[config.mk]
export PLATFORM = ihp-sg13g2
export DESIGN_NAME = pong_ctrl
export DESIGN_NICKNAME = d
export VERILOG_FILES = /design/src/rtl/pong_ctrl.sv
export SDC_FILE = /design/constraint.sdc
export NUM_CORES = 1
export LEC_CHECK = 0
export BUFFER_PORTS_ARGS = -buffer_cell sg13g2_buf_4
export CAP_MARGIN = 20
export CORE_ASPECT_RATIO = 0.8
export CORE_UTILIZATION = 65
export DETAILED_ROUTE_END_ITERATION = 7
export PLACE_DENSITY = 0.95
export SKIP_CTS_REPAIR_TIMING = 1
export SLEW_MARGIN = 10
export SYNTH_ARGS = -nofsm -noshare
export SYNTH_HDL_FRONTEND = slang
export SYNTH_SLANG_ARGS = --single-unit
[constraint.sdc]
create_clock -name clk -period 3.3 [get_ports clk]
set_input_delay 0.165 -clock clk [delete_from_list [all_inputs] [get_ports clk]]
set_output_delay 0.165 -clock clk [all_outputs]
set_load 0.02 [all_outputs]
[src/rtl/pong_ctrl.sv]
// Pong game controller: serve / play / point FSM, paddle collision detection and scoring.
// Optional rally speed-up (multi-cycle ball_step bursts) is built when PONG_SPEEDUP_EN is defined.
module pong_ctrl #(
   parameter int WIN_SCORE   = 7,
   parameter int SERVE_DELAY = 32,
   parameter int PADDLE_H    = 8,
   parameter int PADDLE_X    = 2
) (
   input  logic       clk,
   input  logic       reset,
   input  logic       start,
   input  logic       frame_tick,
   input  logic [5:0] ball_x,
   input  logic [5:0] ball_y,
   input  logic [3:0] ball_radius,
   input  logic [5:0] paddle_l_y,
   input  logic [5:0] paddle_r_y,
   output logic       ball_rst,
   output logic       ball_step,
   output logic [3:0] angle,
   output logic       flip_x,
   output logic       flip_y,
   output logic [3:0] score_l,
   output logic [3:0] score_r,
   output logic [2:0] state,
   output logic [1:0] winner,
   output logic [1:0] speed_level
);

   typedef enum logic [2:0] {
      S_IDLE  = 3'd0,
      S_SERVE = 3'd1,
      S_PLAY  = 3'd2,
      S_POINT = 3'd3,
      S_OVER  = 3'd4
   } state_e;

   localparam int SERVE_CW = (SERVE_DELAY > 1) ? $clog2(SERVE_DELAY) : 1;

   state_e              state_q, state_d;
   logic [3:0]          score_l_q, score_l_d, score_r_q, score_r_d;
   logic [3:0]          angle_q, angle_d, hits_q, hits_d, pt_score;
   logic [1:0]          winner_q, winner_d;
   logic                flip_x_q, flip_x_d, flip_y_q, flip_y_d;
   logic                server_q, server_d, scorer_q, scorer_d;  // 0 = left, 1 = right
   logic                arm_l_q, arm_l_d, arm_r_q, arm_r_d;
   logic [SERVE_CW-1:0] serve_cnt_q, serve_cnt_d;
`ifdef PONG_SPEEDUP_EN
   logic [1:0]          burst_q, burst_d;
`endif

   function automatic logic [3:0] sat_inc(input logic [3:0] v);
      return (v == 4'hF) ? v : v + 4'd1;
   endfunction

   // Geometry is widened to 7 bits so coordinate + radius / height sums never wrap.
   logic [6:0] bx, by, rad, pl, pr;
   logic       left_contact, right_contact, hit_l, hit_r, edge_l, edge_r;

   always_comb begin
      bx            = {1'b0, ball_x};
      by            = {1'b0, ball_y};
      rad           = {3'b000, ball_radius};
      pl            = {1'b0, paddle_l_y};
      pr            = {1'b0, paddle_r_y};
      left_contact  = bx <= 7'(PADDLE_X) + rad;
      right_contact = bx + rad >= 7'(63 - PADDLE_X);
      hit_l         = by >= pl && by <= pl + 7'(PADDLE_H - 1);
      hit_r         = by >= pr && by <= pr + 7'(PADDLE_H - 1);
      edge_l        = by <= pl + 7'd1 || by + 7'd1 >= pl + 7'(PADDLE_H - 1);
      edge_r        = by <= pr + 7'd1 || by + 7'd1 >= pr + 7'(PADDLE_H - 1);
   end

   // NOTE: every variable gets a default before the case so no path leaves it unassigned (no latches).
   always_comb begin
      state_d     = state_q;
      score_l_d   = score_l_q;
      score_r_d   = score_r_q;
      winner_d    = winner_q;
      angle_d     = angle_q;
      hits_d      = hits_q;
      server_d    = server_q;
      scorer_d    = scorer_q;
      arm_l_d     = arm_l_q;
      arm_r_d     = arm_r_q;
      serve_cnt_d = serve_cnt_q;
      flip_x_d    = 1'b0;
      flip_y_d    = 1'b0;
      pt_score    = sat_inc(scorer_q ? score_r_q : score_l_q);

      case (state_q)
         S_IDLE, S_OVER: begin
            if (start) begin
               score_l_d   = '0;
               score_r_d   = '0;
               winner_d    = '0;
               server_d    = 1'b0;
               serve_cnt_d = '0;
               state_d     = S_SERVE;
            end
         end
         S_SERVE: begin
            if (frame_tick) begin
               if (serve_cnt_q == SERVE_CW'(SERVE_DELAY - 1)) begin
                  serve_cnt_d = '0;
                  hits_d      = '0;
                  angle_d     = server_q ? 4'd11 : 4'd1;
                  arm_l_d     = 1'b1;
                  arm_r_d     = 1'b1;
                  state_d     = S_PLAY;
               end else begin
                  serve_cnt_d = serve_cnt_q + 1'b1;
               end
            end
         end
         S_PLAY: begin
            if (frame_tick) begin
               if (!left_contact)  arm_l_d = 1'b1;
               if (!right_contact) arm_r_d = 1'b1;
               if (left_contact && arm_l_q) begin
                  if (hit_l) begin
                     flip_x_d = 1'b1;
                     flip_y_d = edge_l;
                     arm_l_d  = 1'b0;
                     hits_d   = sat_inc(hits_q);
                  end else begin
                     scorer_d = 1'b1;
                     state_d  = S_POINT;
                  end
               end else if (right_contact && arm_r_q) begin
                  if (hit_r) begin
                     flip_x_d = 1'b1;
                     flip_y_d = edge_r;
                     arm_r_d  = 1'b0;
                     hits_d   = sat_inc(hits_q);
                  end else begin
                     scorer_d = 1'b0;
                     state_d  = S_POINT;
                  end
               end
            end
         end
         S_POINT: begin
            if (scorer_q) score_r_d = pt_score;
            else          score_l_d = pt_score;
            server_d = ~scorer_q;
            if (pt_score == 4'(WIN_SCORE)) begin
               winner_d = scorer_q ? 2'd2 : 2'd1;
               state_d  = S_OVER;
            end else begin
               serve_cnt_d = '0;
               state_d     = S_SERVE;
            end
         end
         default: state_d = S_IDLE;
      endcase

`ifdef PONG_SPEEDUP_EN
      // A hit (flip) or miss (leaving PLAY) on this tick cancels the remaining burst.
      burst_d = '0;
      if (state_q == S_PLAY) begin
         if (frame_tick)
            burst_d = (state_d == S_PLAY && !flip_x_d) ? hits_q[3:2] : 2'd0;
         else if (burst_q != 2'd0)
            burst_d = burst_q - 2'd1;
      end
`endif
   end

   // NOTE: sequential state uses non-blocking assignments so all flops update from pre-edge values.
   always_ff @(posedge clk) begin
      if (reset) begin
         state_q     <= S_IDLE;
         score_l_q   <= '0;
         score_r_q   <= '0;
         winner_q    <= '0;
         angle_q     <= '0;
         hits_q      <= '0;
         server_q    <= 1'b0;
         scorer_q    <= 1'b0;
         arm_l_q     <= 1'b1;
         arm_r_q     <= 1'b1;
         serve_cnt_q <= '0;
         flip_x_q    <= 1'b0;
         flip_y_q    <= 1'b0;
`ifdef PONG_SPEEDUP_EN
         burst_q     <= '0;
`endif
      end else begin
         state_q     <= state_d;
         score_l_q   <= score_l_d;
         score_r_q   <= score_r_d;
         winner_q    <= winner_d;
         angle_q     <= angle_d;
         hits_q      <= hits_d;
         server_q    <= server_d;
         scorer_q    <= scorer_d;
         arm_l_q     <= arm_l_d;
         arm_r_q     <= arm_r_d;
         serve_cnt_q <= serve_cnt_d;
         flip_x_q    <= flip_x_d;
         flip_y_q    <= flip_y_d;
`ifdef PONG_SPEEDUP_EN
         burst_q     <= burst_d;
`endif
      end
   end

   always_comb begin
      ball_rst    = (state_q != S_PLAY);
`ifdef PONG_SPEEDUP_EN
      ball_step   = (state_q == S_PLAY) && (frame_tick || burst_q != 2'd0);
      speed_level = hits_q[3:2];
`else
      ball_step   = (state_q == S_PLAY) && frame_tick;
      speed_level = 2'd0;
`endif
   end

   assign state   = state_q;
   assign angle   = angle_q;
   assign flip_x  = flip_x_q;
   assign flip_y  = flip_y_q;
   assign score_l = score_l_q;
   assign score_r = score_r_q;
   assign winner  = winner_q;

endmodule

=== Word level (Yosys, flattened, before mapping) ===
Index checks and enable logic that the tools add are counted.
Widths: inputs -> output; s select.

* Output and inout port bits: 23
* Input bits: 32
* Register bits: 28
* Logic and storage cells: 132

* $add $sub $neg: 9
* Reductions and logical operators: 23
* Mux-type cells: 54
* $lt $le $gt $ge: 10
* Bitwise logic cells: 3
* Equal/unequal tests: 21

{| class="wikitable"
|+ Operator list
! cell !! count
|-
| $le 6x7->1 || 4
|-
| $mux 3 || 9
|-
| $mux 1 || 24
|-
| $mux 4 || 6
|-
| $add 6x1->7 const B || 3
|-
| $mux 5 || 4
|-
| $ne 2x2->1 const B || 9
|-
| $pmux 4 s2 || 2
|-
| $pmux 5 s3 || 1
|-
| $add 6x3->7 const B || 2
|-
| $ge 7x7->1 || 2
|-
| $ge 6x6->1 || 2
|-
| $pmux 3 s4 || 1
|-
| $reduce_and 3->1 || 4
|-
| $ne 3x3->1 const B || 3
|-
| $reduce_and 4->1 || 2
|-
| $add 6x4->7 || 1
|-
| $ge 7x6->1 const B || 1
|-
| $reduce_and 7->1 || 1
|-
| $eq 3x2->1 const B || 2
|-
| $le 6x5->1 || 1
|-
| $mux 2 || 3
|-
| $pmux 1 s2 || 3
|-
| $reduce_bool 2->1 || 3
|-
| 20 further kinds || 27
|}

=== Logic depth before layout (Yosys ltp) ===
Gate-level depths: netlist of the first run.

* Word-level depth: 8
* Depth in mapped cells: 11
* Gate-level depth less buffers: 8

=== Worst setup path before layout of the first run ===
No wires, ideal clock.

* Path type: input port to flip-flop
* Start point: in ball_y[1]
* End point: reg flip_y_q (netlist: flip_y)
* Setup slack: 1.996 ns
* Setup time: 0.123 ns
* Cell stages on the path: 11
* Path buffers: 3
* Required time: 3.177 ns
* Arrival: 1.181 ns
* Path through: buf_8 -> and3_1 -> buf_1 -> a21o_1 -> a221oi_1 -> buf_1 -> o21ai_1 -> a21oi_1 -> or4_1 -> o21ai_1 -> a21oi_1

* Word-level cells in the longest chain between the ends: 6
* Elaborated cells between the ends (all ways): 17
* Classes of those cells: add/sub (1); order compare (8); mux (4); reduce/logical (4)

{| class="wikitable"
|+ Ends and longest elaborated chain
! what !! line !! RTL
|-
| start: declaration || 14 || <nowiki>input logic [5:0] ball_y,</nowiki>
|-
| $add 6x1->7 || 70, 71 ||
|-
| $ge 7x7->1 || 71 || <nowiki>edge_r = by <= pr + 7'd1 || by + 7'd1 >= pr + 7'(PADDLE_H - 1);</nowiki>
|-
| $logic_or 1x1->1 || 71 ||
|-
| $mux 1 || 131 || <nowiki>if (hit_r) begin</nowiki>
|-
| $mux 1 || 130 || <nowiki>end else if (right_contact && arm_r_q) begin</nowiki>
|-
| $mux 1 (*) || 120 || <nowiki>if (left_contact && arm_l_q) begin</nowiki>
|-
| end signal: assignment || 202 || <nowiki>flip_y_q <= flip_y_d;</nowiki>
|-
| end: declaration || 44 || <nowiki>logic flip_x_q, flip_x_d, flip_y_q, flip_y_d;</nowiki>
|}

Every way passes the cells marked *; elsewhere a longest branch is shown, timed or not.
A chain may end at the register's enable or synchronous reset.

=== Worst setup path in the final report of the first run ===
* Start point: in ball_y[2]
* End point: reg state_q[0] (netlist: state[0])

* Word-level cells in the longest chain between the ends: 4
* Elaborated cells between the ends (all ways): 9
* Classes of those cells: order compare (4); eq/ne (2); reduce/logical (3)

{| class="wikitable"
|+ Ends and longest elaborated chain
! what !! line !! RTL
|-
| $le 6x7->1 (tied with other cells) || 69 || <nowiki>hit_r = by >= pr && by <= pr + 7'(PADDLE_H - 1);</nowiki>
|-
| $logic_and 1x1->1, on equally long branches || 69, 68 ||
|-
| $ne 3x3->1 (no source line) || -- ||
|-
| $reduce_and 7->1 (no source line) (*) || -- ||
|-
| end signal: assignment || 190 || <nowiki>state_q <= state_d;</nowiki>
|-
| end: declaration || 40 || <nowiki>state_e state_q, state_d;</nowiki>
|}

Marks and branches as above.

==> impl_metrics.ini, run 1 <==
[synth]
avgSynthCellArea_sq_um = 11.88
synth-seq-area-share_pct = 21.93
synth.ff_latch_count = 26
synth_area_sq_um = 5810
syn_inst = 489
yosysMostFrequentCell = nor2_1
netlist-cell-type-count = 39
yosys_warnings = 1
yosysTopAreaCell = dfrbpq_1
synth_commonest_cells = nor2_1, o21ai_1, nand2_1
synth_area_leaders = dfrbpq_1, o21ai_1, nor2_1, a21oi_1, a221oi_1
synth_ff_type = dfrbpq_1
synth_top_area_share_pct = 21.93

[power_and_ir_drop]
power.density_nw_per_um2 = 119.8
p_leak_uw = 0.1764
ir_drop_v = 0.002017

[timing]
relSlewSlack_pct = 84.43
drv_fanout = 0
rsz0062_at_grt = false
slew_violations = 0
fin_crit_ns = 1.603
clock-skew-final_ns = 0.005563
max_freq_mhz = 623.9
worst_hold_slack_ns = 0.1118
setup_viol = 0
tightestPinTransition_ns = 0.3904
finalCritPeriodShare_pct = 48.57
setup_tns_ns = 0
hold_violations = 0

[place]
place_inst = 538
placed_area_sq_um = 6292
globalplace.congestion = 0.5135
portBuffers = 51
hpwl_um = 9539

[setup_path]
crit_type = primary input to flip-flop
path_buf_inv = 4
rrSetupSlack_ns = 1.76
max_stage_delay_ns = 0.30
worst_ep_required_time_ns = 3.36
crit_family = compound AO/OA/AOI/OAI gates
critPathArrivalTime_ns = 1.66
crit_fanout = 7
end_kind = flip-flop
slowest_stage = a221oi_1
path_cells = buf_4 > buf_1 > buf_1 > inv_1 > a221oi_1 > o21ai_1 > and4_1 > o21ai_1 > a21oi_1 > and2_1 > nor4_2
cp-start-kind = primary input

[detailed_routing]
wl_per_cell_um = 21.44
ant_nets = 0
drt_iter0_drc = 287
drc = 0
wirelength_um = 11690
viasPerCell = 6.523
firstDrtPassIters = 4
num_vias = 3555

[floorplanning]
fp.dieH_um = 119.6
start_util_pct = 66.46
die-area_sq_um = 16820
num_tap_cells = 0
core_sq_um = 8742
die_width_um = 140.7
rows = 22
ios = 55

[layout]
syn_to_final_growth_pct = 9.744
drive_above_1_share_pct = 12.84
layout.nets = 577
design_area_sq_um = 6376
insertedDiodeCount = 0
instances_no_fill = 545
post-route-util_pct = 72.93

[grt]
grt_max_degree = 9
grt_pass1_vias = 3425
grt_pass1_wl_um = 19870
grt_usage_pct = 9.696
overflow = 0
antenna_found_initial = 0

[clock_tree]
cts_tree = done
cts.sinks = 26
cts_root_buf = buf_4
cts-htree-levels = 2
cts_inserted_buffers = 5
clk_pin_slew_ns = 0.05
clockBufferDepth = 2
insertion_delay_ns = 0.20

[flow_run]
drv.max_cap_violation_count = 0

[outcome]
status = finished, final reports clean

[hold_path]
worstHoldPathType = primary input to flip-flop
cells in the final DEF, fill, tap and decap left out, types with 10 or more instances in the layout:
| master | Yosys | routed |
|---|---|---|
| buf_4 | 4 | 56 |
| nor2_1 | 52 | 52 |
| o21ai_1 | 47 | 47 |
| nand2_1 | 37 | 37 |
| a21oi_1 | 36 | 36 |
| inv_1 | 24 | 26 |
| dfrbpq_1 | 26 | 26 |
| tiehi | 1 | 26 |
| nor3_1 | 25 | 25 |
| nand2b_1 | 25 | 25 |
| buf_1 | 20 | 21 |
| a221oi_1 | 20 | 20 |
| nand3_1 | 19 | 19 |
| nor2b_1 | 19 | 19 |
| and2_1 | 15 | 15 |
| a22oi_1 | 14 | 14 |
| nor4_1 | 10 | 10 |
final timing paths:
| path | from | to | cells after the start |
|---|---|---|---|
| worst max-delay path | ball_y[2] | state[0]$_SDFFE_PP0P_ | 11 |
| worst min-delay path | reset | score_l[3]$_SDFFE_PP0P_ | 2 |
| worst max register to register | scorer_q$_SDFFE_PP0P_ | serve_cnt_q[2]$_SDFFE_PP0P_ | 9 |
| worst min register to register | angle[0]$_SDFFE_PP0P_ | angle[0]$_SDFFE_PP0P_ | 2 |
per-stage QoR:
step,power (uW),setup WS [ns]
after global routing,798.2,1.535
after CTS,761.4,1.736
after detailed placement,638.9,1.532
after floorplan,601.6,1.996
final,763.6,1.697
after global placement,632.5,1.630
routing by layer:
metal	wire (um)	GRT usage (%)	share of wire (%)	up-vias
Metal1	-	-	-	1802
Metal2	5851	24.07	50	1621
Metal5	0	0	0	-
Metal4	525	0.2828	4.5	0
Metal3	5309	15.54	45	132
worst reg2reg max path: stages, from the launching register on:
cell and delay, ns:
dfrbpq_1 0.22, buf_1 0.21, mux2_1 0.25, nor2_1 0.07
nand3_1 0.14, nor2_2 0.17, nor2_2 0.12, a21o_1 0.12
a22oi_1 0.08, nor2_1 0.04
kinds of logic after synthesis:
group                  Yosys count  synth area share (%)
buffers and inverters           75                 12.81
other                            2                0.2499
XOR/XNOR                         7                 1.749
AO/OA/AOI/OAI                  125                 22.32
flip-flops                      26                 21.93
AND/OR/NAND/NOR                247                 38.76
multiplexers                     7                 2.186
state kept, by name, summed over array words and instances, names as in the netlist:
| name | cells |
|---|---|
| arm_r_q | 1 |
| angle | 2 |
| score_r | 4 |
| state | 3 |
| score_l | 4 |
| flip_x | 1 |
| arm_l_q | 1 |
| scorer_q | 1 |
| flip_y | 1 |
| winner | 2 |
| serve_cnt_q | 5 |
| server_q | 1 |
power breakdown:
group          switching [uW]  internal [uW]
combinational             121           84.6
clock                    66.4           57.9
sequential               4.91            429
area by class of cell:
class / count / area, sq um
Multi-Input combinational cell: 386 / 3778
Sequential cell: 26 / 1274
Clock buffer: 5 / 72.58
Clock inverter: 2 / 10.89
Tie cell: 29 / 210.5
Fill cell: 458 / 2366
Timing Repair Buffer: 72 / 892.7
Inverter: 25 / 137.9
No activity file was read; power rests on OpenSTA's default activity.
==> run 2: changes to the inputs <==
--- a/config.mk
+++ b/config.mk
@@ -8,9 +8,9 @@
 export BUFFER_PORTS_ARGS = -buffer_cell sg13g2_buf_4
 export CAP_MARGIN = 20
 export CORE_ASPECT_RATIO = 0.8
-export CORE_UTILIZATION = 65
+export CORE_UTILIZATION = 60
 export DETAILED_ROUTE_END_ITERATION = 7
-export PLACE_DENSITY = 0.95
+export PLACE_DENSITY = 0.9
 export SKIP_CTS_REPAIR_TIMING = 1
 export SLEW_MARGIN = 10
 export SYNTH_ARGS = -nofsm -noshare
==> constraint.sdc (replaced) <==
create_clock -name clk -period 1.7 [get_ports clk]
set_input_delay 0.085 -clock clk [delete_from_list [all_inputs] [get_ports clk]]
set_output_delay 0.085 -clock clk [all_outputs]
set_load 0.02 [all_outputs]
==> impl_metrics.ini, run 2 (synthesized netlist as in run 1, its figures left out) <==
[outcome]
status = finished, final reports clean

[power_and_ir_drop]
power.density_nw_per_um2 = 232.9
intPower_uw = 1109
p_leak_uw = 0.1982
p_sw_share_pct = 25.55
p_seq_share_pct = 56.4
ir_drop_v = 0.003010
p_comb_share_pct = 27.1
power_switching_uw = 380.8
p_clk_share_pct = 16.5

[setup_path]
crit_family = simple AND/OR/NAND/NOR gates
path_cells = inv_1 > nor3_1 > and2_1 > nor3_1 > nor2_2 > a21o_1 > a22oi_1 > nor2_1
path_buf_inv = 1
end_kind = flip-flop
critPathMostFrequentCell = nor3_1
critPathArrivalTime_ns = 1.50
crit_type = flip-flop to flip-flop
max_stage_delay_ns = 0.28
path_depth = 8
r2r_cells = 8
cp-start-kind = flip-flop
crit_fanout = 8
slowest_stage = dfrbpq_1
worst_ep_required_time_ns = 1.77

[floorplanning]
die_width_um = 145.0
die-area_sq_um = 17840
num_tap_cells = 0
core_sq_um = 9101
fp.dieH_um = 123.0
start_util_pct = 63.84
rows = 22
ios = 55

[layout]
seq_area_sq_um = 1274
post-route-util_pct = 70.32
instances_no_fill = 548
layout.nets = 580
largest_register_ff_count = 5
drive_above_1_share_pct = 12.96
layout_commonest_cell = buf_4
num-fill-cells = 483
syn_to_final_growth_pct = 10.15
insertedDiodeCount = 0
final_cell_mix = buf_4, nor2_1, o21ai_1
multiInputGateArea_sq_um = 3778
design_area_sq_um = 6399
regMostFlops = serve_cnt_q

[timing]
worst_hold_slack_ns = 0.05008
relSlewSlack_pct = 84.59
drv_fanout = 0
rsz0062_at_grt = false
tightestPinTransition_ns = 0.3865
slew_violations = 0
setup_viol = 0
clock-skew-final_ns = 0.005614
max_freq_mhz = 698.1
finalCritPeriodShare_pct = 84.27
hold_violations = 0
fin_crit_ns = 1.433
setup_tns_ns = 0

[place]
placed_area_sq_um = 6316
portBuffers = 51
globalplace.congestion = 0.5197
hpwl_um = 9930
place_inst = 541

[clock_tree]
cts-htree-levels = 2
cts.sinks = 26
cts_inserted_buffers = 5
cts_tree = done
cts_root_buf = buf_4
clk_pin_slew_ns = 0.05
insertion_delay_ns = 0.19
clockBufferDepth = 2

[grt]
grt_util_metal4_pct = 0.07700
use_metal3_pct = 14.82
gr-max-usage-layer = Metal2
grt_usage_pct = 9.103
grt_max_degree = 9
grt_pass1_vias = 3397
use_metal2_pct = 22.43
overflow = 0
grt_pass1_wl_um = 19990
antenna_found_initial = 0

[hold_path]
worstHoldPathType = primary input to flip-flop
min_path_cells = 2

[detailed_routing]
num_vias = 3557
drt_iter0_drc = 343
routed-wl-metal4_um = 607
drc = 0
viasPerCell = 6.491
wl_per_cell_um = 21.92
wirelength_um = 12010
ant_nets = 0
wl_metal3_um = 5515
firstDrtPassIters = 5
wl_metal2_um = 5891

[flow_run]
drv.max_cap_violation_count = 0
==> run 2: cell count changes in the layout (fill, tap and decap cells not counted) <==
cell   previous run  this run
buf_1            21        23
buf_2             0         1
==> run 2: worst register-to-register path, stage delays in order (launching register included) <==
cell and delay [ns]:
dfrbpq_1 0.28, inv_1 0.13, nor3_1 0.23, and2_1 0.21
nor3_1 0.07, nor2_2 0.13, a21o_1 0.14, a22oi_1 0.06
nor2_1 0.07
==> run 2: power by group through the flow <==
| stage | Sequential (uW) | Combinational (uW) | Clock (uW) |
|---|---|---|---|
| CTS | 840 | 395 | 257 |
| finish | 841 | 404 | 245 |
| detailed placement | 853 | 393 | 0 |
| floorplan | 851 | 317 | 0 |
| global route | 840 | 445 | 281 |
| global placement | 851 | 379 | 0 |
==> run 2: metrics by stage <==
stage | setup slack [ns] | power (uW)
floorplan | 0.4015 | 1168
global placement | 0.2443 | 1231
detailed placement | 0.1474 | 1245
CTS | 0.2534 | 1492
global route | 0.1148 | 1566
finish | 0.2675 | 1490
==> run 2: path summary, 6_finish.rpt <==
check             slack [ns]                    start                     endpoint
setup / recovery        0.27    state[0]$_SDFFE_PP0P_  serve_cnt_q[2]$_SDFFE_PP0P_
hold / removal          0.05                    reset      score_l[0]$_SDFFE_PP0P_
setup reg to reg        0.27    state[0]$_SDFFE_PP0P_  serve_cnt_q[2]$_SDFFE_PP0P_
hold reg to reg         0.30  score_r[1]$_SDFFE_PP0P_      score_r[1]$_SDFFE_PP0P_
==> run 2: per-layer routing <==
| layer | up-vias | share of wire [%] |
|---|---|---|
| Metal5 | - | 0 |
| Metal1 | 1808 | - |
| Metal3 | 152 | 46 |
| Metal2 | 1597 | 49 |
| Metal4 | 0 | 5.1 |
==> run 2: cell type report <==
type	instances	share of cell area, %
Timing Repair Buffer	75	14.32
Tie cell	29	3.289
Inverter	25	2.155
Sequential cell	26	19.90
Clock buffer	5	1.134
Clock inverter	2	0.1701
Multi-Input combinational cell	386	59.03
==> run 3: changes to the inputs <==
==> constraint.sdc (replaced) <==
create_clock -name clk -period 1.48 [get_ports clk]
set_input_delay 0.074 -clock clk [delete_from_list [all_inputs] [get_ports clk]]
set_output_delay 0.074 -clock clk [all_outputs]
set_load 0.02 [all_outputs]
==> impl_metrics.ini, run 3 (synthesized netlist as in run 1, its figures left out) <==
[timing]
drv_fanout = 0
finalCritPeriodShare_pct = 88.82
fin_crit_ns = 1.315
setup_viol = 0
clock-skew-final_ns = 0.005010
rsz0062_at_grt = false
slew_violations = 0
hold_violations = 0
relSlewSlack_pct = 84.00
worst_hold_slack_ns = 0.03864
setup_tns_ns = 0
max_freq_mhz = 760.7
tightestPinTransition_ns = 0.4013

[outcome]
status = finished, final reports clean

[hold_path]
worstHoldPathType = primary input to flip-flop

[grt]
grt_usage_pct = 9.014
grt_pass1_wl_um = 20080
overflow = 0
grt_max_degree = 9
grt_pass1_vias = 3538
antenna_found_initial = 0

[flow_run]
drv.max_cap_violation_count = 0

[layout]
syn_to_final_growth_pct = 11.68
layout.nets = 592
drive_above_1_share_pct = 12.86
multiInputGateArea_sq_um = 3778
regMostFlops = serve_cnt_q
final_cell_mix = buf_4, nor2_1, o21ai_1
seq_area_sq_um = 1274
largest_register_ff_count = 5
layout_commonest_cell = buf_4
num-fill-cells = 450
insertedDiodeCount = 0

[power_and_ir_drop]
p_comb_share_pct = 27.7
ir_drop_v = 0.007801
p_sw_share_pct = 25.40
power.density_nw_per_um2 = 264.7
intPower_uw = 1281
p_clk_share_pct = 16.3
power_switching_uw = 436.1
p_leak_uw = 0.1984
p_seq_share_pct = 56.0

[setup_path]
crit_fanout = 7
critPathArrivalTime_ns = 1.39
crit_type = flip-flop to flip-flop
cp-start-kind = flip-flop
worst_ep_required_time_ns = 1.56
end_kind = flip-flop

[floorplanning]
die-area_sq_um = 17840
core_sq_um = 9101
num_tap_cells = 0
ios = 55
start_util_pct = 63.84
die_width_um = 145.0
rows = 22
fp.dieH_um = 123.0

[clock_tree]
cts_root_buf = buf_4
cts-htree-levels = 2
clk_pin_slew_ns = 0.05
cts_tree = done
cts.sinks = 26
insertion_delay_ns = 0.19
cts_inserted_buffers = 5
clockBufferDepth = 2

[place]
hpwl_um = 9857
globalplace.congestion = 0.5103
portBuffers = 51

[detailed_routing]
wirelength_um = 11760
firstDrtPassIters = 5
drc = 0
num_vias = 3606
viasPerCell = 6.439
drt_iter0_drc = 198
ant_nets = 0
wl_per_cell_um = 21.01
[run 3: worst paths after layout]
check | start | endpoint | slack, ns | depth (start not counted)
min reg2reg | score_r[1]$_SDFFE_PP0P_ | score_r[1]$_SDFFE_PP0P_ | 0.31 | 2
min | reset | score_l[3]$_SDFFE_PP0P_ | 0.04 | 2
max reg2reg | scorer_q$_SDFFE_PP0P_ | serve_cnt_q[2]$_SDFFE_PP0P_ | 0.17 | 8
max | scorer_q$_SDFFE_PP0P_ | serve_cnt_q[2]$_SDFFE_PP0P_ | 0.17 | 8
[run 3: area by class of cell]
class | count | area share (%)
flip-flops and latches | 26 | 19.63
tie cells | 29 | 3.244
clock inverters | 2 | 0.1678
multi-input cells | 386 | 58.22
clock buffers | 5 | 1.119
inverters | 25 | 2.125
repair buffers | 87 | 15.49
[run 3: power by group through the flow]
stage / clock network, uW / registers (uW) / logic, uW
finish: 280 / 962 / 475
global route: 313 / 961 / 525
CTS: 286 / 962 / 465
detailed placement: 0 / 975 / 463
global placement: 0 / 975 / 447
floorplan: 0 / 977 / 364
[run 3: through the flow]
stage / utilization, % / power, uW / setup slack (ns) / cells / area, sq um
6_report: 71.29 / 1717 / 0.1654 / 560 / 6488
5_1_grt: 71.29 / 1799 / 0.08051 / 560 / 6488
4_1_cts: 71.29 / 1712 / 0.1884 / 560 / 6488
3_5_place_dp: 70.37 / 1438 / 0.005335 / 553 / 6405
3_3_place_gp: 70.37 / 1422 / 0.07418 / 553 / 6405
2_1_floorplan: - / 1341 / 0.1815 / 516 / 6006
[run 3: worst max-delay path: stages, from the launching register on]
cell and delay, ns:
dfrbpq_1 0.28, mux2_1 0.25, nor2_1 0.08, nand3_1 0.15, nor2_2 0.10, nor2_2 0.09, a21o_1 0.12, a22oi_1 0.08
nor2_1 0.04
[run 3: routing by layer]
metal   up-vias  global-route usage, %  routed length (um)
Metal1     1829                      -                   -
Metal2     1613                  21.64                5586
Metal3      164                  15.07                5556
Metal4        0                 0.1283                 620
Metal5        -                      0                   0
